The PDK used here is ASAP7 with modified .lib files: the timing, capacitance and power values were changed, while the .lef, .gds and wire RC files are unchanged. All results below are for the modified .lib, and differ from what the original PDK gives.

### src/rtl/pipeline_hazard_ctrl.sv
// Stall/flush sequencer for the RV64 pipeline. Memory-wait, branch-flush and
// load-use hazards are resolved in a fixed priority each cycle.
module pipeline_hazard_ctrl #(
  parameter int unsigned MEM_TIMEOUT = 255,
  parameter int unsigned CNT_W       = 32
) (
  input  logic             clk,
  input  logic             reset,
  input  logic [4:0]       Rs1D,
  input  logic [4:0]       Rs2D,
  input  logic [4:0]       RD_E,
  input  logic             MemReadE,
  input  logic             MemReadM,
  input  logic             MemWriteM,
  input  logic             PCSrcM,
  input  logic             dmem_ready,
  output logic             dmem_req,
  output logic             StallF,
  output logic             StallD,
  output logic             StallE,
  output logic             StallM,
  output logic             FlushD,
  output logic             FlushE,
  output logic             FlushM,
  output logic             FlushW,
  output logic             mem_timeout_err,
  output logic [CNT_W-1:0] stall_count,
  output logic [CNT_W-1:0] flush_count
);

  typedef enum logic [1:0] {
    RUN      = 2'd0,
    MEM_WAIT = 2'd1,
    ERROR    = 2'd2
  } state_t;

  state_t           r_state;
  logic [7:0]       r_wait_cnt;
  logic             r_err;
  logic [CNT_W-1:0] r_stall_cnt;
  logic [CNT_W-1:0] r_flush_cnt;

  logic       w_memop;
  logic       w_in_err;
  logic       w_mem_stall;
  logic       w_hold_all;
  logic       w_branch;
  logic       w_load_use;
  logic       w_stall_front;
  logic       w_timeout;
  logic [8:0] w_wait_next;

  assign w_memop     = MemReadM | MemWriteM;
  assign w_in_err    = (r_state == ERROR);
  assign w_mem_stall = !w_in_err && w_memop && !dmem_ready;
  assign w_hold_all  = w_in_err || w_mem_stall;

  // Lower-priority hazards are masked by any higher one; a held MEM stage
  // re-presents its branch once the memory access completes.
  assign w_branch   = !w_hold_all && PCSrcM;
  assign w_load_use = !w_hold_all && !PCSrcM && MemReadE && (RD_E != 5'd0) &&
                      ((RD_E == Rs1D) || (RD_E == Rs2D));

  assign w_stall_front = w_hold_all || w_load_use;
  assign w_wait_next   = {1'b0, r_wait_cnt} + 9'd1;
  assign w_timeout     = w_mem_stall && (w_wait_next == 9'(MEM_TIMEOUT));

  // While reset is high every stage is bubbled and nothing is held.
  assign StallF   = !reset && w_stall_front;
  assign StallD   = !reset && w_stall_front;
  assign StallE   = !reset && w_hold_all;
  assign StallM   = !reset && w_hold_all;
  assign FlushD   = reset || w_branch;
  assign FlushE   = reset || w_branch || w_load_use;
  assign FlushM   = reset || w_branch;
  assign FlushW   = reset || w_hold_all;
  assign dmem_req = !reset && !w_in_err && w_memop;

  assign mem_timeout_err = r_err;
  assign stall_count     = r_stall_cnt;
  assign flush_count     = r_flush_cnt;

  always_ff @(posedge clk or posedge reset) begin
    if (reset) begin
      r_state     <= RUN;
      r_wait_cnt  <= 8'd0;
      r_err       <= 1'b0;
      r_stall_cnt <= '0;
      r_flush_cnt <= '0;
    end else begin
      // NOTE: non-blocking updates so every decision below uses pre-edge state.
      r_wait_cnt <= w_mem_stall ? w_wait_next[7:0] : 8'd0;

      case (r_state)
        RUN, MEM_WAIT: begin
          if (w_timeout) begin
            r_state <= ERROR;
            r_err   <= 1'b1;
          end else if (w_mem_stall) begin
            r_state <= MEM_WAIT;
          end else begin
            r_state <= RUN;
          end
        end
        ERROR:   r_state <= ERROR;
        default: r_state <= RUN;
      endcase

      if (w_stall_front && (r_stall_cnt != '1))
        r_stall_cnt <= r_stall_cnt + CNT_W'(1);
      if (w_branch && (r_flush_cnt != '1))
        r_flush_cnt <= r_flush_cnt + CNT_W'(1);
    end
  end

endmodule

### config.mk
export PLATFORM = asap7
export DESIGN_NAME = pipeline_hazard_ctrl
export DESIGN_NICKNAME = d
export VERILOG_FILES = /design/src/rtl/pipeline_hazard_ctrl.sv
export SDC_FILE = /design/constraint.sdc
export NUM_CORES = 1
export LEC_CHECK = 0
export ABC_CLOCK_PERIOD_IN_PS = 530
export BC_NLDM_LIB_FILES = /design/modified/asap7sc7p5t_AO_RVT_FF_nldm_211120.lib /design/modified/asap7sc7p5t_INVBUF_RVT_FF_nldm_220122.lib /design/modified/asap7sc7p5t_OA_RVT_FF_nldm_211120.lib /design/modified/asap7sc7p5t_SIMPLE_RVT_FF_nldm_211120.lib /design/modified/asap7sc7p5t_SEQ_RVT_FF_nldm_220123.lib
export BUFFER_PORTS_ARGS = -buffer_cell BUFx3_ASAP7_75t_R
export CAP_MARGIN = 10
export CORE_UTILIZATION = 50
export CORNER = BC
export CTS_CLUSTER_DIAMETER = 25
export DETAILED_ROUTE_END_ITERATION = 8
export PLACE_DENSITY = 0.75
export SLEW_MARGIN = 20
export SYNTH_ARGS = -nofsm -noshare
export SYNTH_HDL_FRONTEND = slang
export SYNTH_SLANG_ARGS = --single-unit
### constraint.sdc
# times in ps, capacitances in fF
create_clock -name clk -period 530 [get_ports clk]
set_input_delay 106 -clock clk [delete_from_list [all_inputs] [get_ports clk]]
set_output_delay 106 -clock clk [all_outputs]
set_load 0.5 [all_outputs]
### asap7_excerpts/config.mk
# Excerpt of asap7/config.mk
# A value set with ?= is a default, which the design's own settings replace.
export DONT_USE_CELLS          = *x1p*_ASAP7* *xp*_ASAP7*
export DONT_USE_CELLS          += SDF* ICG*
export MIN_ROUTING_LAYER       ?= M2
export MIN_CLK_ROUTING_LAYER   ?= M4
export MAX_ROUTING_LAYER       ?= M7
### asap7_excerpts/tech.lef
# Excerpt of asap7/lef/asap7_tech_1x_201209.lef
LAYER M1
  TYPE ROUTING ;
  DIRECTION VERTICAL ;
  PITCH 0.036 ;
  WIDTH 0.018 ;
END M1
LAYER M2
  TYPE ROUTING ;
  DIRECTION HORIZONTAL ;
  WIDTH 0.018 ;
  PITCH 0.045 0.036 ;
END M2
LAYER M3
  TYPE ROUTING ;
  DIRECTION VERTICAL ;
  PITCH 0.036 ;
  WIDTH 0.018 ;
END M3
LAYER M4
  TYPE ROUTING ;
  DIRECTION HORIZONTAL ;
  PITCH 0.048 ;
  WIDTH 0.024 ;
END M4
LAYER M5
  TYPE ROUTING ;
  DIRECTION VERTICAL ;
  PITCH 0.048 ;
  WIDTH 0.024 ;
END M5
LAYER M6
  TYPE ROUTING ;
  DIRECTION HORIZONTAL ;
  PITCH 0.064 ;
  WIDTH 0.032 ;
END M6
LAYER M7
  TYPE ROUTING ;
  DIRECTION VERTICAL ;
  PITCH 0.064 ;
  WIDTH 0.032 ;
  TYPE ROUTING ;
  DIRECTION VERTICAL ;
END M7
# Excerpt of asap7/lef/asap7sc7p5t_28_R_1x_220121a.lef
SITE asap7sc7p5t
  CLASS CORE ;
  SIZE 0.054 BY 0.270 ;
END asap7sc7p5t
### asap7_excerpts/setRC.tcl
# Excerpt of asap7/setRC.tcl
# kohm/um and fF/um, for estimates until the routed wires are extracted.
set_layer_rc -layer M2 -resistance 4.62311E-02 -capacitance 1.84542E-01
set_layer_rc -layer M3 -resistance 3.63251E-02 -capacitance 1.53955E-01
set_layer_rc -layer M4 -resistance 2.03083E-02 -capacitance 1.89434E-01
set_layer_rc -layer M5 -resistance 1.93005E-02 -capacitance 1.71593E-01
set_layer_rc -layer M6 -resistance 1.18619E-02 -capacitance 1.76146E-01
set_layer_rc -layer M7 -resistance 1.25311E-02 -capacitance 1.47030E-01
set_wire_rc -signal -resistance 3.23151E-02 -capacitance 1.73323E-01
set_wire_rc -clock -resistance 5.13971E-02 -capacitance 1.44549E-01
### asap7_excerpts/modified/cells.lib
/* Modified .lib (not the original ASAP7 values) */
/* An excerpt, not the whole library; the values are the modified ones that the flow read. It holds,
   for a selection of cell families, the type with the most instances after synthesis of the first
   run. Some cells of the worst setup path after synthesis of the first run are included. Delay
   tables are given for some arcs of that path, cut to the rows and columns near its slews and
   loads. The other tables are samples, cut to their first index points. All files have the units
   and conditions of the first. Everything else is left out. */
/* /design/modified/asap7sc7p5t_AO_RVT_FF_nldm_211120.lib (modified) */
library (asap7sc7p5t_AO_RVT_FF_nldm_211120) {
  delay_model : table_lookup;
  capacitive_load_unit (1,ff);
  leakage_power_unit : "1pW";
  time_unit : "1ps";
  voltage_unit : "1V";
  input_threshold_pct_fall : 50;
  input_threshold_pct_rise : 50;
  nom_voltage : 0.77;
  output_threshold_pct_fall : 50;
  output_threshold_pct_rise : 50;
  slew_lower_threshold_pct_fall : 10;
  slew_lower_threshold_pct_rise : 10;
  slew_upper_threshold_pct_fall : 90;
  slew_upper_threshold_pct_rise : 90;
  lu_table_template (delay_template_7x7_x1) {
    variable_1 : input_net_transition;
    variable_2 : total_output_net_capacitance;
  }
  cell (AOI21x1_ASAP7_75t_R) {
    area : 0.11664;
    leakage_power () {
      value : 96.9511;
    }
    pin (Y) {
      direction : output;
      function : "(!A1 * !B) + (!A2 * !B)";
      timing () {
        related_pin : "A1";
        timing_sense : negative_unate;
        timing_type : combinational;
        cell_rise (delay_template_7x7_x1) {
          index_1 ("5, 10");
          index_2 ("0.36, 0.72, 1.44");
          values ( \
            "7.40049, 8.68542, 11.1336", \
            "8.56635, 9.9948, 12.4854" \
          );
        }
      }
    }
    pin (A1) {
      direction : input;
      capacitance : 1.22739;
    }
    pin (A2) {
      direction : input;
      capacitance : 1.07887;
    }
    pin (B) {
      direction : input;
      capacitance : 1.2292;
    }
  }
}
/* /design/modified/asap7sc7p5t_INVBUF_RVT_FF_nldm_220122.lib (modified) */
library (asap7sc7p5t_INVBUF_RVT_FF_nldm_211120) {
  lu_table_template (delay_template_7x7_x1) {
    variable_1 : input_net_transition;
    variable_2 : total_output_net_capacitance;
  }
  cell (BUFx2_ASAP7_75t_R) {
    area : 0.0729;
    leakage_power () {
      value : 142.645;
    }
    pin (Y) {
      direction : output;
      function : "A";
      timing () {
        related_pin : "A";
        timing_sense : positive_unate;
        timing_type : combinational;
        cell_rise (delay_template_7x7_x1) {
          index_1 ("5, 10, 20");
          index_2 ("1.44, 2.88, 5.76");
          values ( \
            "8.85477, 10.4506, 13.2804", \
            "9.91875, 11.5105, 14.342", \
            "11.8043, 13.3861, 16.2104" \
          );
        }
      }
    }
    pin (A) {
      direction : input;
      capacitance : 0.675139;
    }
  }
  cell (INVx1_ASAP7_75t_R) {
    area : 0.04374;
    leakage_power () {
      value : 40.1179;
    }
    pin (Y) {
      direction : output;
      function : "!A";
      timing () {
        related_pin : "A";
        timing_sense : negative_unate;
        timing_type : combinational;
        cell_fall (delay_template_7x7_x1) {
          index_1 ("5, 10, 20");
          index_2 ("23.04, 46.08");
          values ( \
            "42.2024, 82.0935", \
            "43.3623, 83.2253", \
            "45.7769, 85.6365" \
          );
        }
      }
    }
    pin (A) {
      direction : input;
      capacitance : 0.779436;
    }
  }
}
/* /design/modified/asap7sc7p5t_OA_RVT_FF_nldm_211120.lib (modified) */
library (asap7sc7p5t_OA_RVT_FF_nldm_211120) {
  lu_table_template (delay_template_7x7_x1) {
    variable_1 : input_net_transition;
    variable_2 : total_output_net_capacitance;
  }
  cell (OAI21x1_ASAP7_75t_R) {
    area : 0.11664;
    leakage_power () {
      value : 77.8384;
    }
    pin (Y) {
      direction : output;
      function : "(!A1 * !A2) + (!B)";
      timing () {
        related_pin : "A1";
        timing_sense : negative_unate;
        timing_type : combinational;
        cell_rise (delay_template_7x7_x1) {
          index_1 ("5, 10, 20");
          index_2 ("0.72, 1.44");
          values ( \
            "5.9468, 7.44123", \
            "7.12103, 8.59201", \
            "9.08068, 10.9001" \
          );
        }
      }
    }
    pin (A1) {
      direction : input;
      capacitance : 1.36313;
    }
    pin (A2) {
      direction : input;
      capacitance : 1.18681;
    }
    pin (B) {
      direction : input;
      capacitance : 1.51678;
    }
  }
}
/* /design/modified/asap7sc7p5t_SIMPLE_RVT_FF_nldm_211120.lib (modified) */
library (asap7sc7p5t_SIMPLE_RVT_FF_nldm_250407) {
  lu_table_template (delay_template_7x7) {
    variable_1 : input_net_transition;
    variable_2 : total_output_net_capacitance;
  }
  power_lut_template (power_template_7x7) {
    variable_1 : input_transition_time;
    variable_2 : total_output_net_capacitance;
  }
  cell (AND2x2_ASAP7_75t_R) {
    area : 0.08748;
    cell_leakage_power : 104.184;
    leakage_power () {
      value : 104.184;
    }
    pin (Y) {
      direction : output;
      function : "(A * B)";
      timing () {
        related_pin : "A";
        timing_sense : positive_unate;
        timing_type : combinational;
        cell_rise (delay_template_7x7) {
          index_1 ("5, 10, 20");
          index_2 ("1.44, 2.88");
          values ( \
            "9.67547, 11.3322", \
            "10.3213, 11.9764", \
            "11.4738, 13.1378" \
          );
        }
      }
    }
    pin (A) {
      direction : input;
      capacitance : 0.520285;
    }
    pin (B) {
      direction : input;
      capacitance : 0.53085;
    }
  }
  cell (NAND2x1_ASAP7_75t_R) {
    area : 0.08748;
    cell_leakage_power : 95.6599;
    leakage_power () {
      value : 95.6599;
    }
    pin (Y) {
      direction : output;
      function : "(!A) + (!B)";
      timing () {
        related_pin : "A";
        timing_sense : negative_unate;
        timing_type : combinational;
        cell_rise (delay_template_7x7) {
          index_1 ("80, 160, 320");
          index_2 ("0.72, 1.44");
          values ( \
            "28.2839, 33.334", \
            "39.9068, 46.6091", \
            "58.9125, 67.5113" \
          );
        }
      }
    }
    pin (A) {
      direction : input;
      capacitance : 1.01424;
    }
    pin (B) {
      direction : input;
      capacitance : 1.01572;
    }
  }
  cell (NOR2x1_ASAP7_75t_R) {
    area : 0.08748;
    cell_leakage_power : 55.9649;
    leakage_power () {
      value : 55.9649;
    }
    pin (Y) {
      direction : output;
      function : "(!A * !B)";
      timing () {
        related_pin : "A";
        timing_sense : negative_unate;
        timing_type : combinational;
        cell_rise (delay_template_7x7) {
          index_1 ("5, 10");
          index_2 ("0.72, 1.44, 2.88");
          values ( \
            "6.52121, 8.33682, 11.8879", \
            "7.69256, 9.56612, 13.135" \
          );
        }
      }
    }
    pin (A) {
      direction : input;
      capacitance : 1.34001;
    }
    pin (B) {
      direction : input;
      capacitance : 1.35815;
    }
  }
  cell (OR3x1_ASAP7_75t_R) {
    area : 0.08748;
    cell_leakage_power : 68.4383;
    leakage_power () {
      value : 68.4383;
    }
    pin (Y) {
      direction : output;
      function : "(A) + (B) + (C)";
      timing () {
        related_pin : "A";
        timing_sense : positive_unate;
        timing_type : combinational;
        cell_rise (delay_template_7x7) {
          index_1 ("5, 10, 20");
          index_2 ("0.72, 1.44");
          values ( \
            "9.88567, 11.9454", \
            "11.2783, 13.3406", \
            "13.1805, 15.2725" \
          );
        }
      }
      internal_power () {
        related_pin : "C";
        rise_power (power_template_7x7) {
          index_1 ("5, 10");
          index_2 ("0.72, 1.44");
          values ( \
            "0.324064, 0.334669", \
            "0.315996, 0.324429" \
          );
        }
      }
    }
    pin (A) {
      direction : input;
      capacitance : 0.823656;
    }
    pin (B) {
      direction : input;
      capacitance : 0.772616;
    }
    pin (C) {
      direction : input;
      capacitance : 0.814298;
    }
  }
  cell (TIEHIx1_ASAP7_75t_R) {
    area : 0.04374;
    cell_leakage_power : 0.916737;
    leakage_power () {
      value : 0.916737;
    }
    pin (H) {
      direction : output;
      function : "1";
    }
  }
  cell (XNOR2x2_ASAP7_75t_R) {
    area : 0.16038;
    cell_leakage_power : 157.452;
    leakage_power () {
      value : 157.452;
    }
    pin (Y) {
      direction : output;
      function : "(A * B) + (!A * !B)";
      timing () {
        related_pin : "A";
        timing_sense : non_unate;
        timing_type : combinational;
        cell_rise (delay_template_7x7) {
          index_1 ("5, 10, 20");
          index_2 ("1.44, 2.88");
          values ( \
            "25.2971, 28.0633", \
            "26.7067, 29.4795", \
            "29.1737, 31.943" \
          );
        }
      }
      internal_power () {
        related_pin : "B";
        rise_power (power_template_7x7) {
          index_1 ("5, 10, 20");
          index_2 ("1.44, 2.88, 5.76");
          values ( \
            "0.768756, 0.780888, 0.791184", \
            "0.761412, 0.772818, 0.783744", \
            "0.75696, 0.768594, 0.779622" \
          );
        }
      }
    }
    pin (A) {
      direction : input;
      capacitance : 1.33116;
    }
    pin (B) {
      direction : input;
      capacitance : 1.24764;
    }
  }
}
/* /design/modified/asap7sc7p5t_SEQ_RVT_FF_nldm_220123.lib (modified) */
library (asap7sc7p5t_SEQ_RVT_FF_nldm_220123) {
  lu_table_template (delay_template_7x7) {
    variable_1 : input_net_transition;
    variable_2 : total_output_net_capacitance;
  }
  power_lut_template (passive_power_template_7x1) {
    variable_1 : input_transition_time;
  }
  cell (DFFASRHQNx1_ASAP7_75t_R) {
    area : 0.37908;
    leakage_power () {
      value : 169.697;
    }
    pin (QN) {
      direction : output;
      function : "IQN";
      timing () {
        related_pin : "CLK";
        timing_sense : non_unate;
        timing_type : rising_edge;
        cell_rise (delay_template_7x7) {
          index_1 ("5, 10, 20");
          index_2 ("0.72, 1.44, 2.88");
          values ( \
            "32.1412, 35.2139, 40.2857", \
            "33.4593, 36.5409, 41.6151", \
            "35.8151, 38.897, 43.9708" \
          );
        }
      }
    }
    pin (CLK) {
      direction : input;
      capacitance : 0.578625;
      internal_power () {
        when : "(!D * !RESETN * !SETN * !QN)";
        rise_power (passive_power_template_7x1) {
          index_1 ("5, 10, 20");
          values ( \
            "0.2676, 0.263728, 0.259978" \
          );
        }
      }
    }
    pin (D) {
      direction : input;
      capacitance : 0.716943;
    }
    pin (RESETN) {
      direction : input;
      capacitance : 0.923345;
    }
    pin (SETN) {
      direction : input;
      capacitance : 1.33913;
    }
    ff (IQN,IQNN) {
      clear : "!SETN";
      clocked_on : "CLK";
      next_state : "!D";
      preset : "!RESETN";
    }
  }
}
(results with the modified .lib)
Cells and area after synthesis of the first run, for the excerpt's cell types
{"cell": "DFFASRHQNx1", "count": 75, "total_area_um2": 28.431}
{"cell": "INVx1", "count": 72, "total_area_um2": 3.149}
{"cell": "XNOR2x2", "count": 44, "total_area_um2": 7.057}
{"cell": "OR3x1", "count": 37, "total_area_um2": 3.237}
{"cell": "NOR2x1", "count": 13, "total_area_um2": 1.137}
{"cell": "AND2x2", "count": 12, "total_area_um2": 1.050}
{"cell": "OAI21x1", "count": 11, "total_area_um2": 1.283}
{"cell": "NAND2x1", "count": 8, "total_area_um2": 0.700}
{"cell": "BUFx2", "count": 6, "total_area_um2": 0.437}
{"cell": "AOI21x1", "count": 5, "total_area_um2": 0.583}
{"cell": "TIEHIx1", "count": 1, "total_area_um2": 0.044}
{"cell": "types not in the excerpt (16)", "count": 97, "total_area_um2": 11.372}
{"cell": "all cells", "count": 381, "total_area_um2": 58.480}

Cell delays on the worst setup path before layout of the first run
OpenSTA, ideal clock, no wires.
{"block": "synth_launch", "path_type": "input to output", "input_arrival_ps": 106.0}
{"cell": "INVx1", "arc": "A -> Y", "edge_in_out": "rise -> fall", "input_transition_ps": 0.0, "output_load_fF": 70.52, "arc_delay_ps": 123.3}
{"cell": "NAND2x1", "arc": "A -> Y", "edge_in_out": "fall -> rise", "input_transition_ps": 258.4, "output_load_fF": 0.50, "arc_delay_ps": 49.2}
{"block": "synth_path_end", "t_arrival_ps": 278.5, "required_ps": 424.0, "path_slack_ps": 145.5}

(results with the modified .lib)
==> impl_metrics.py, run 1 <==
metrics = {
    "setup_path": {
        "path_cells": "OR5x1 > OR5x1 > NOR3x1 > AO221x1 > BUFx3 > OR3x1 > XNOR2x2",
        "r2r_end": "stall_count[7]$_DFFE_PP0P_",
        "rrSetupSlack_ps": 134,
        "cp_slowest_cell": "AO221x1",
        "worstPathMaxFanout": 21,
        "cp_num_buf_inv": 1,
        "reg2reg_from": "stall_count[1]$_DFFE_PP0P_",
        "crit_path_frequent_cell": "OR5x1",
        "cp_top_family": "simple AND/OR/NAND/NOR gates",
        "endpoint_kind": "register",
        "max_stage_delay_ps": 99,
        "reg2reg_depth": 7,
        "cp.arrival_ps": 417,
        "worstSetupPathType": "reg -> reg",
        "start_kind": "register",
        "worst_ep_required_time_ps": 551,
    },
    "route": {
        "drt_pass1_iterations": 4,
        "viasPerCell": 6.383,
        "m2Wirelength_um": 398,
        "ant_nets": 0,
        "dr_total_vias": 4047,
        "routed-wl-m3_um": 525,
        "first_iter_violations": 85,
        "drt_wl_total_mm": 1.094,
        "wl_per_cell_um": 1.726,
        "m4_length_um": 120,
        "drc": 0,
    },
    "cells_and_area": {
        "instances_no_fill": 634,
        "nets": 574,
        "syn2layout_area_growth_pct": 25.78,
        "antenna_cells": 0,
        "drive_gt1_share_pct": 35.07,
    },
    "logic_synthesis": {
        "synth-seq-cells": 75,
        "synth_largest_area_cell": "DFFASRHQNx1",
        "syn_avg_cell_area_um2": 0.1535,
        "ys_seq_area_share_pct": 48.62,
        "synth_ff_type": "DFFASRHQNx1",
        "synthCells": 381,
        "ys_types": 27,
        "yosys.area.top_type_share_pct": 48.62,
        "syn-cell-area_um2": 58.48,
        "yosysWarnings": 1,
        "synthTopCellsByCount": "75 x DFFASRHQNx1, 72 x INVx1, 44 x XNOR2x2",
        "synthArstFlopShare_pct": 100.0,
        "synth.top_cells.by_area": "DFFASRHQNx1 49%, XNOR2x2 12%, OR3x1 5.5%, INVx1 5.4%, OR4x1 4.5%",
        "synth_most_common_cell": "DFFASRHQNx1",
    },
    "sta": {
        "hold_slack_ps": 32.57,
        "skew_ps": 2.629,
        "setup_tns_ps": 0,
        "rsz0062_at_grt": "no",
        "slew_violations": 0,
        "max_slew_margin_pct": 42.81,
        "worst_pin_slew_ps": 183.0,
        "layout_min_cycle_time_ps": 396.5,
        "finalSetupViolations": 0,
        "hold_viol": 0,
        "clock.fmax_mhz": 2522,
        "timing.final.crit_share_pct": 74.81,
    },
    "clocking": {
        "cts.sinks": 75,
        "cts_root_buf": "BUFx4",
        "path_clk_slew_ps": 12,
        "ctsHoldBuffers": 0,
        "cts_tree": "done",
        "cts_buffers": 9,
        "ctsResizeCount": 0,
        "clk_latency_ps": 33,
        "clockBufferDepth": 2,
        "h-tree-depth": 3,
        "postCtsSetupBuffers": 0,
    },
    "grt": {
        "grt_use_m2_pct": 18.61,
        "grt_util_m4_pct": 3.716,
        "grt_pass1_vias": 3903,
        "grt_util_m3_pct": 16.11,
        "grt_max_degree": 59,
        "overflow": 0,
        "grt_usage_pct": 8.404,
        "top_usage_layer": "M2",
        "grt_pass1_wl_mm": 1.804,
    },
    "floorplan": {
        "die_w_um": 12.81,
        "ios": 96,
        "start_util_pct": 51.68,
        "core_area_um2": 113.2,
        "num_rows": 39,
        "die-height_um": 12.81,
        "dieArea_um2": 164.2,
    },
    "worst_hold_path": {
        "min_path_type": "reg -> reg",
        "hold_path_end": "mem_timeout_err$_DFFE_PP0P_",
        "holdCritStartpoint": "mem_timeout_err$_DFFE_PP0P_",
        "hold-path-cell-count": 1,
    },
    "placed_design": {
        "place_inst": 619,
        "gp_congestion": 0.5771,
        "dp.final_hpwl_um": 848.2,
        "port_buffers": 95,
    },
    "power": {
        "powerDensity_nw_per_um2": 4194,
        "peakVddDrop_uv": 1944,
        "power.leakage_nw": 50.13,
    },
    "outcome": {
        "status": "complete, no violations",
    },
    "job": {
        "drv_cap": 0,
    },
}
-- through the flow --
step / setup slack (ps) / utilization (%) / area (um2) / total power (W)
after global routing: 124.1 / 65.00 / 73.56 / 0.0003185
after floorplan: 145.5 / - / 61.72 / 0.0001312
after CTS: 135.9 / 65.00 / 73.56 / 0.0003096
final: 133.5 / 65.00 / 73.56 / 0.0003085
after detailed placement: 139.2 / 63.29 / 71.62 / 0.0001399
after global placement: 147.1 / 63.29 / 71.62 / 0.0001397
-- flip-flops by register name (all words and copies together), names as in the netlist --
name             flops
flush_count         32
r_state              2
stall_count         32
r_wait_cnt           8
mem_timeout_err      1
-- final cells by class --
class	instances	area (um2)
tap	78	2.274
sequential	75	28.43
timing repair buffer	97	8.486
multi-input combinational	222	25.98
tie	75	3.281
fill	603	39.60
clock buffer	15	1.939
inverter	72	3.164
-- cells in the final DEF (no fill, tap or decap), types with 4 or more instances in the layout --
cell         count
BUFx3           97
DFFASRHQNx1     75
TIEHIx1         75
INVx1           71
XNOR2x2         44
OR3x1           37
OR4x1           26
OR5x1           17
NOR2x1          13
XOR2x2          12
AND2x2          12
OAI21x1         11
OR2x2            9
BUFx4            9
NAND2x1          8
AND3x1           7
AOI21x1          5
NOR3x1           4
XNOR2x1          4
-- cell families (layout without fill, tap and decap cells) --
kind of cell              Yosys count  count (layout)  share of synthesized area (%)
buffers and inverters              83             184                          6.881
DFF                                75              75                          48.62
AOI/OAI and AO/OA                  27              27                          5.560
xor gates and xnor gates           60              60                          16.55
other                               1              75                        0.07479
and+or+nand+nor                   135             135                          22.31
-- report_power, final --
| part | internal, W | leakage, nW | switching, W |
|---|---|---|---|
| combinational | 0.00000864 | 40.1 | 0.0000156 |
| clock | 0.0000919 | 2.64 | 0.0000794 |
| sequential | 0.000113 | 7.43 | 0 |
| total | 0.000213 | 50.1 | 0.0000950 |
-- metal layers --
layer	vias to the layer above	share of wire [%]
M3	239	48
M5	0	4.5
M1	1514	-
M6	0	0
M4	63	11
M2	2231	36
M7	-	0
-- worst max-delay path by stage --
stage	from	to	slack, ps	depth (start not counted)
3_5_place_dp	stall_count[1]$_DFFE_PP0P_	stall_count[7]$_DFFE_PP0P_	139	7
2_1_floorplan	reset	FlushW	146	2
3_3_place_gp	stall_count[1]$_DFFE_PP0P_	stall_count[7]$_DFFE_PP0P_	147	7
4_1_cts	stall_count[1]$_DFFE_PP0P_	stall_count[7]$_DFFE_PP0P_	136	7
6_report	stall_count[1]$_DFFE_PP0P_	stall_count[7]$_DFFE_PP0P_	134	7
5_1_grt	stall_count[1]$_DFFE_PP0P_	stall_count[7]$_DFFE_PP0P_	124	7
Note: power is estimated with default switching activity, not from simulation.
==> run 2, diff against run 1 <==
--- a/config.mk
+++ b/config.mk
@@ -5,7 +5,7 @@
 export SDC_FILE = /design/constraint.sdc
 export NUM_CORES = 1
 export LEC_CHECK = 0
-export ABC_CLOCK_PERIOD_IN_PS = 530
+export ABC_CLOCK_PERIOD_IN_PS = 330
 export BC_NLDM_LIB_FILES = /design/modified/asap7sc7p5t_AO_RVT_FF_nldm_211120.lib /design/modified/asap7sc7p5t_INVBUF_RVT_FF_nldm_220122.lib /design/modified/asap7sc7p5t_OA_RVT_FF_nldm_211120.lib /design/modified/asap7sc7p5t_SIMPLE_RVT_FF_nldm_211120.lib /design/modified/asap7sc7p5t_SEQ_RVT_FF_nldm_220123.lib
 export BUFFER_PORTS_ARGS = -buffer_cell BUFx3_ASAP7_75t_R
 export CAP_MARGIN = 10
@@ -13,7 +13,7 @@
 export CORNER = BC
 export CTS_CLUSTER_DIAMETER = 25
 export DETAILED_ROUTE_END_ITERATION = 8
-export PLACE_DENSITY = 0.75
+export PLACE_DENSITY = 0.78
 export SLEW_MARGIN = 20
 export SYNTH_ARGS = -nofsm -noshare
 export SYNTH_HDL_FRONTEND = slang
==> constraint.sdc (replaced) <==
# times in ps, capacitances in fF
create_clock -name clk -period 330 [get_ports clk]
set_input_delay 66 -clock clk [delete_from_list [all_inputs] [get_ports clk]]
set_output_delay 66 -clock clk [all_outputs]
set_load 0.5 [all_outputs]
(results with the modified .lib)
==> run 2 against run 1 <==
  * Combinational power increased by 62%
  * Fmax increased by 37%
  * Worst setup slack got worse by 93 ps
  * Wire length increased by 0.27%
==> impl_metrics.py, run 2 (same netlist as run 1, synthesis figures left out) <==
metrics = {
    "outcome": {
        "status": "complete, no violations",
    },
    "setup_path": {
        "endpoint_kind": "register",
        "cp.arrival_ps": 310,
        "worstSetupPathType": "reg -> reg",
        "start_kind": "register",
        "worst_ep_required_time_ps": 351,
        "worstPathMaxFanout": 33,
    },
    "floorplan": {
        "start_util_pct": 51.68,
        "dieArea_um2": 164.2,
        "core_area_um2": 113.2,
        "die-height_um": 12.81,
        "die_w_um": 12.81,
        "num_rows": 39,
        "ios": 96,
    },
    "route": {
        "drt_pass1_iterations": 3,
        "drt_wl_total_mm": 1.097,
        "dr_total_vias": 4064,
        "drc": 0,
        "ant_nets": 0,
        "viasPerCell": 6.380,
        "first_iter_violations": 121,
        "wl_per_cell_um": 1.722,
    },
    "grt": {
        "grt_max_degree": 64,
        "grt_util_m3_pct": 16.31,
        "overflow": 0,
        "grt_use_m2_pct": 17.30,
        "grt_pass1_wl_mm": 1.778,
        "grt_util_m4_pct": 3.546,
        "grt_usage_pct": 8.284,
        "top_usage_layer": "M2",
        "grt_pass1_vias": 3900,
    },
    "clocking": {
        "cts_tree": "done",
        "ctsHoldBuffers": 0,
        "cts_buffers": 9,
        "path_clk_slew_ps": 13,
        "cts.sinks": 75,
        "clockBufferDepth": 2,
        "cts_root_buf": "BUFx4",
        "postCtsSetupBuffers": 0,
        "clk_latency_ps": 33,
        "ctsResizeCount": 0,
        "h-tree-depth": 3,
    },
    "cells_and_area": {
        "syn2layout_area_growth_pct": 26.08,
        "drive_gt1_share_pct": 35.42,
        "nets": 577,
        "nFillCells": 600,
        "instances_no_fill": 637,
        "layout_commonest_cell": "BUFx3",
        "final_cell_mix": "99 x BUFx3, 75 x DFFASRHQNx1, 75 x TIEHIx1",
        "utilization_pct": 65.16,
        "fin_area_um2": 73.73,
        "antenna_cells": 0,
    },
    "worst_hold_path": {
        "min_path_type": "reg -> reg",
    },
    "placed_design": {
        "port_buffers": 95,
        "dpl_cell_area_um2": 71.94,
        "dp.final_hpwl_um": 853.8,
        "place_inst": 622,
        "gp_congestion": 0.5644,
    },
    "power": {
        "peakVddDrop_uv": 3088,
        "powerDensity_nw_per_um2": 6494,
        "power.leakage_nw": 50.75,
    },
    "sta": {
        "hold_viol": 0,
        "slew_violations": 0,
        "skew_ps": 3.118,
        "layout_min_cycle_time_ps": 289.7,
        "hold_slack_ps": 33.33,
        "max_slew_margin_pct": 62.03,
        "timing.final.crit_share_pct": 87.79,
        "setup_tns_ps": 0,
        "clock.fmax_mhz": 3452,
        "finalSetupViolations": 0,
        "worst_pin_slew_ps": 121.5,
        "rsz0062_at_grt": "no",
    },
    "job": {
        "drv_cap": 0,
    },
}
## run 2: cell types whose count changed in the layout (fill, tap and decap cells not counted)
| cell | before | now |
|---|---|---|
| BUFx12 | 3 | 2 |
| BUFx6f | 0 | 1 |
| BUFx3 | 97 | 99 |
| INVx4 | 0 | 1 |
| BUFx2 | 2 | 0 |
| INVx3 | 0 | 2 |
## run 2: worst max-delay path, cell delays in order, from the launching register on
cell,delay [ps]
DFFASRHQNx1,51
OR5x1,34
BUFx3,15
OR5x1,33
BUFx3,15
NOR3x1,19
AO221x1,30
BUFx6f,16
OR5x1,26
XNOR2x2,26
## run 2: final cells by class
cell class	instances	area [um2]	share of cell area, %
clock inverters	3	0.2333	0.3164
well taps	78	2.274	3.085
repair buffers	100	8.806	11.94
clock buffers	12	1.560	2.116
inverters	72	3.164	4.291
tie cells	75	3.281	4.449
multi-input cells	222	25.98	35.24
flip-flops and latches	75	28.43	38.56
## run 2: stage by stage
stage | setup slack [ps] | power, W
after floorplan | 25.51 | 0.0002107
after global placement | 51.95 | 0.0002244
after detailed placement | 49.01 | 0.0002247
after CTS | 47.59 | 0.0004812
after global routing | 34.10 | 0.0004951
final | 40.28 | 0.0004788
## run 2: power by group
part	total, W	internal (W)	switching (W)	leakage (nW)
clock	0.000258	0.000125	0.000134	2.32
combinational	0.0000393	0.0000139	0.0000254	41.0
sequential	0.000181	0.000181	0	7.43
## run 2: final timing paths
check	from	endpoint	slack (ps)	cells past startpoint
setup reg to reg	stall_count[1]$_DFFE_PP0P_	stall_count[4]$_DFFE_PP0P_	40	9
hold / removal	mem_timeout_err$_DFFE_PP0P_	mem_timeout_err$_DFFE_PP0P_	33	1
hold reg to reg	mem_timeout_err$_DFFE_PP0P_	mem_timeout_err$_DFFE_PP0P_	33	1
setup / recovery	stall_count[1]$_DFFE_PP0P_	stall_count[4]$_DFFE_PP0P_	40	9
min in group asynchronous	reset	stall_count[28]$_DFFE_PP0P_	41	2
max in group asynchronous	reset	stall_count[11]$_DFFE_PP0P_	220	3
## run 2: metal layers
metal / wire (um) / vias up / part of all wire, %
M7: 0 / - / 0
M6: 0 / 0 / 0
M5: 56 / 0 / 5.1
M4: 114 / 66 / 10
M3: 547 / 221 / 50
M2: 379 / 2255 / 35
M1: - / 1522 / -
==> run 3, diff against run 2 <==
--- a/config.mk
+++ b/config.mk
@@ -5,7 +5,7 @@
 export SDC_FILE = /design/constraint.sdc
 export NUM_CORES = 1
 export LEC_CHECK = 0
-export ABC_CLOCK_PERIOD_IN_PS = 330
+export ABC_CLOCK_PERIOD_IN_PS = 280
 export BC_NLDM_LIB_FILES = /design/modified/asap7sc7p5t_AO_RVT_FF_nldm_211120.lib /design/modified/asap7sc7p5t_INVBUF_RVT_FF_nldm_220122.lib /design/modified/asap7sc7p5t_OA_RVT_FF_nldm_211120.lib /design/modified/asap7sc7p5t_SIMPLE_RVT_FF_nldm_211120.lib /design/modified/asap7sc7p5t_SEQ_RVT_FF_nldm_220123.lib
 export BUFFER_PORTS_ARGS = -buffer_cell BUFx3_ASAP7_75t_R
 export CAP_MARGIN = 10
@@ -13,7 +13,7 @@
 export CORNER = BC
 export CTS_CLUSTER_DIAMETER = 25
 export DETAILED_ROUTE_END_ITERATION = 8
-export PLACE_DENSITY = 0.78
+export PLACE_DENSITY = 0.75
 export SLEW_MARGIN = 20
 export SYNTH_ARGS = -nofsm -noshare
 export SYNTH_HDL_FRONTEND = slang
==> constraint.sdc (replaced) <==
# times in ps, capacitances in fF
create_clock -name clk -period 280 [get_ports clk]
set_input_delay 56 -clock clk [delete_from_list [all_inputs] [get_ports clk]]
set_output_delay 56 -clock clk [all_outputs]
set_load 0.5 [all_outputs]
(results with the modified .lib)
==> run 3 against run 2 <==
  * Sequential power increased by 18%
  * Worst hold slack improved by 0.41 ps
  * Total power increased by 6.3%
  * Critical endpoint is now stall_count[26]$_DFFE_PP0P_
  * Critical path type unchanged
  * Fmax increased by 9.7%
  * Via count increased by 0.52%
  * Worst setup slack got worse by 24 ps
==> impl_metrics.py, run 3 (same netlist as run 1, synthesis figures left out) <==
metrics = {
    "floorplan": {
        "num_rows": 39,
        "die_w_um": 12.81,
        "dieArea_um2": 164.2,
        "die-height_um": 12.81,
        "start_util_pct": 51.68,
        "core_area_um2": 113.2,
        "ios": 96,
    },
    "power": {
        "finalPower_w": 0.0005089,
        "peakVddDrop_uv": 3249,
        "switching_share_pct": 33.62,
        "p_sw_w": 0.0001711,
        "internal_power_w": 0.0003377,
        "pwr-share-comb_pct": 9.2,
        "clockPowerShare_pct": 48.8,
        "power.leakage_nw": 52.01,
        "powerDensity_nw_per_um2": 6873,
        "seqPwrFrac_pct": 42.0,
    },
    "setup_path": {
        "endpoint_kind": "register",
        "cp.arrival_ps": 283,
        "start_kind": "register",
        "reg2reg_depth": 7,
        "worstPathMaxFanout": 33,
        "worstSetupPathType": "reg -> reg",
        "worst_ep_required_time_ps": 299,
    },
    "cells_and_area": {
        "layout_commonest_cell": "BUFx3",
        "antenna_cells": 0,
        "syn2layout_area_growth_pct": 26.60,
        "drive_gt1_share_pct": 36.22,
        "final_cell_mix": "108 x BUFx3, 75 x DFFASRHQNx1, 75 x TIEHIx1",
        "fin_area_um2": 74.04,
        "nets": 586,
    },
    "placed_design": {
        "dp.final_hpwl_um": 860.7,
        "dp_slack_ps": 11.97,
        "port_buffers": 95,
        "gp_congestion": 0.5600,
        "dpl_cell_area_um2": 72.73,
    },
    "clocking": {
        "clockBufferDepth": 2,
        "cts_buffers": 9,
        "cts_root_buf": "BUFx4",
        "cts_tree": "done",
        "postCtsSetupBuffers": 0,
        "ctsResizeCount": 0,
        "ctsHoldBuffers": 0,
        "clk_latency_ps": 32,
        "h-tree-depth": 3,
        "cts.sinks": 75,
        "path_clk_slew_ps": 13,
    },
    "route": {
        "wl_per_cell_um": 1.722,
        "drt_pass1_iterations": 3,
        "drt_wl_total_mm": 1.109,
        "first_iter_violations": 142,
        "dr_total_vias": 4085,
        "ant_nets": 0,
        "viasPerCell": 6.343,
        "drc": 0,
    },
    "sta": {
        "finalSetupViolations": 0,
        "layout_min_cycle_time_ps": 264.1,
        "postLayoutSetupSlackWorst_ps": 15.94,
        "hold_viol": 0,
        "skew_ps": 2.434,
        "max_slew_margin_pct": 72.09,
        "setup_tns_ps": 0,
        "timing.final.crit_share_pct": 94.31,
        "worst_pin_slew_ps": 89.32,
        "rsz0062_at_grt": "no",
        "clock.fmax_mhz": 3787,
        "slew_violations": 0,
    },
    "grt": {
        "overflow": 0,
        "grt_usage_pct": 8.293,
        "grt_pass1_wl_mm": 1.774,
        "grt_max_degree": 44,
        "grt_pass1_vias": 3954,
    },
    "worst_hold_path": {
        "min_path_type": "reg -> reg",
        "hold-path-cell-count": 1,
    },
    "outcome": {
        "status": "complete, no violations",
    },
    "job": {
        "drv_cap": 0,
    },
}
==> run 3: area by class of cell <==
cell class                      instances  area, um2
Multi-Input combinational cell        222      25.98
Sequential cell                        75      28.43
Timing Repair Buffer                  109      9.594
Inverter                               72      3.164
Fill cell                             619      39.12
Tie cell                               75      3.281
Tap cell                               78      2.274
Clock buffer                           13      1.312
==> run 3: power groups by stage <==
stage / logic (W) / clock network, W / registers [W]
after floorplan: 0.0000285 / 0 / 0.000219
after global placement: 0.0000458 / 0 / 0.000219
after detailed placement: 0.0000466 / 0 / 0.000219
after CTS: 0.0000466 / 0.000251 / 0.000214
after global routing: 0.0000494 / 0.000264 / 0.000214
final: 0.0000468 / 0.000248 / 0.000214
==> run 3: per-layer routing <==
metal  vias up  GRT usage [%]  wire [um]
M7           -              0          0
M6           0              0          0
M5           0          3.486         50
M4          65          2.866        108
M3         253          16.46        545
M2        2232          18.03        405
M1        1535              -          -
==> run 3: worst paths after layout <==
| check | from | end | slack, ps |
|---|---|---|---|
| setup / recovery | stall_count[5]$_DFFE_PP0P_ | stall_count[26]$_DFFE_PP0P_ | 16 |
| hold / removal | mem_timeout_err$_DFFE_PP0P_ | mem_timeout_err$_DFFE_PP0P_ | 34 |
| setup reg to reg | stall_count[5]$_DFFE_PP0P_ | stall_count[26]$_DFFE_PP0P_ | 16 |
| hold reg to reg | mem_timeout_err$_DFFE_PP0P_ | mem_timeout_err$_DFFE_PP0P_ | 34 |
| max in group asynchronous | reset | flush_count[9]$_DFFE_PP0P_ | 209 |
| min in group asynchronous | reset | r_state[1]$_DFF_PP0_ | 41 |
==> run 3: stage by stage <==
step | std cells | utilization (%) | hold slack, ps
after floorplan | 455 | - | 31.14
after global placement | 631 | 64.27 | 32.53
after detailed placement | 631 | 64.27 | 32.74
after CTS | 644 | 65.43 | 33.45
after global routing | 644 | 65.43 | 34.35
final | 644 | 65.43 | 33.74
==> run 3: critical path: stages (launching register included) <==
cell and delay (ps):
DFFASRHQNx1 47, OR3x1 37, OR5x1 42, NOR3x1 20, AO221x1 30, BUFx6f 17, OR5x1 25, XNOR2x2 26
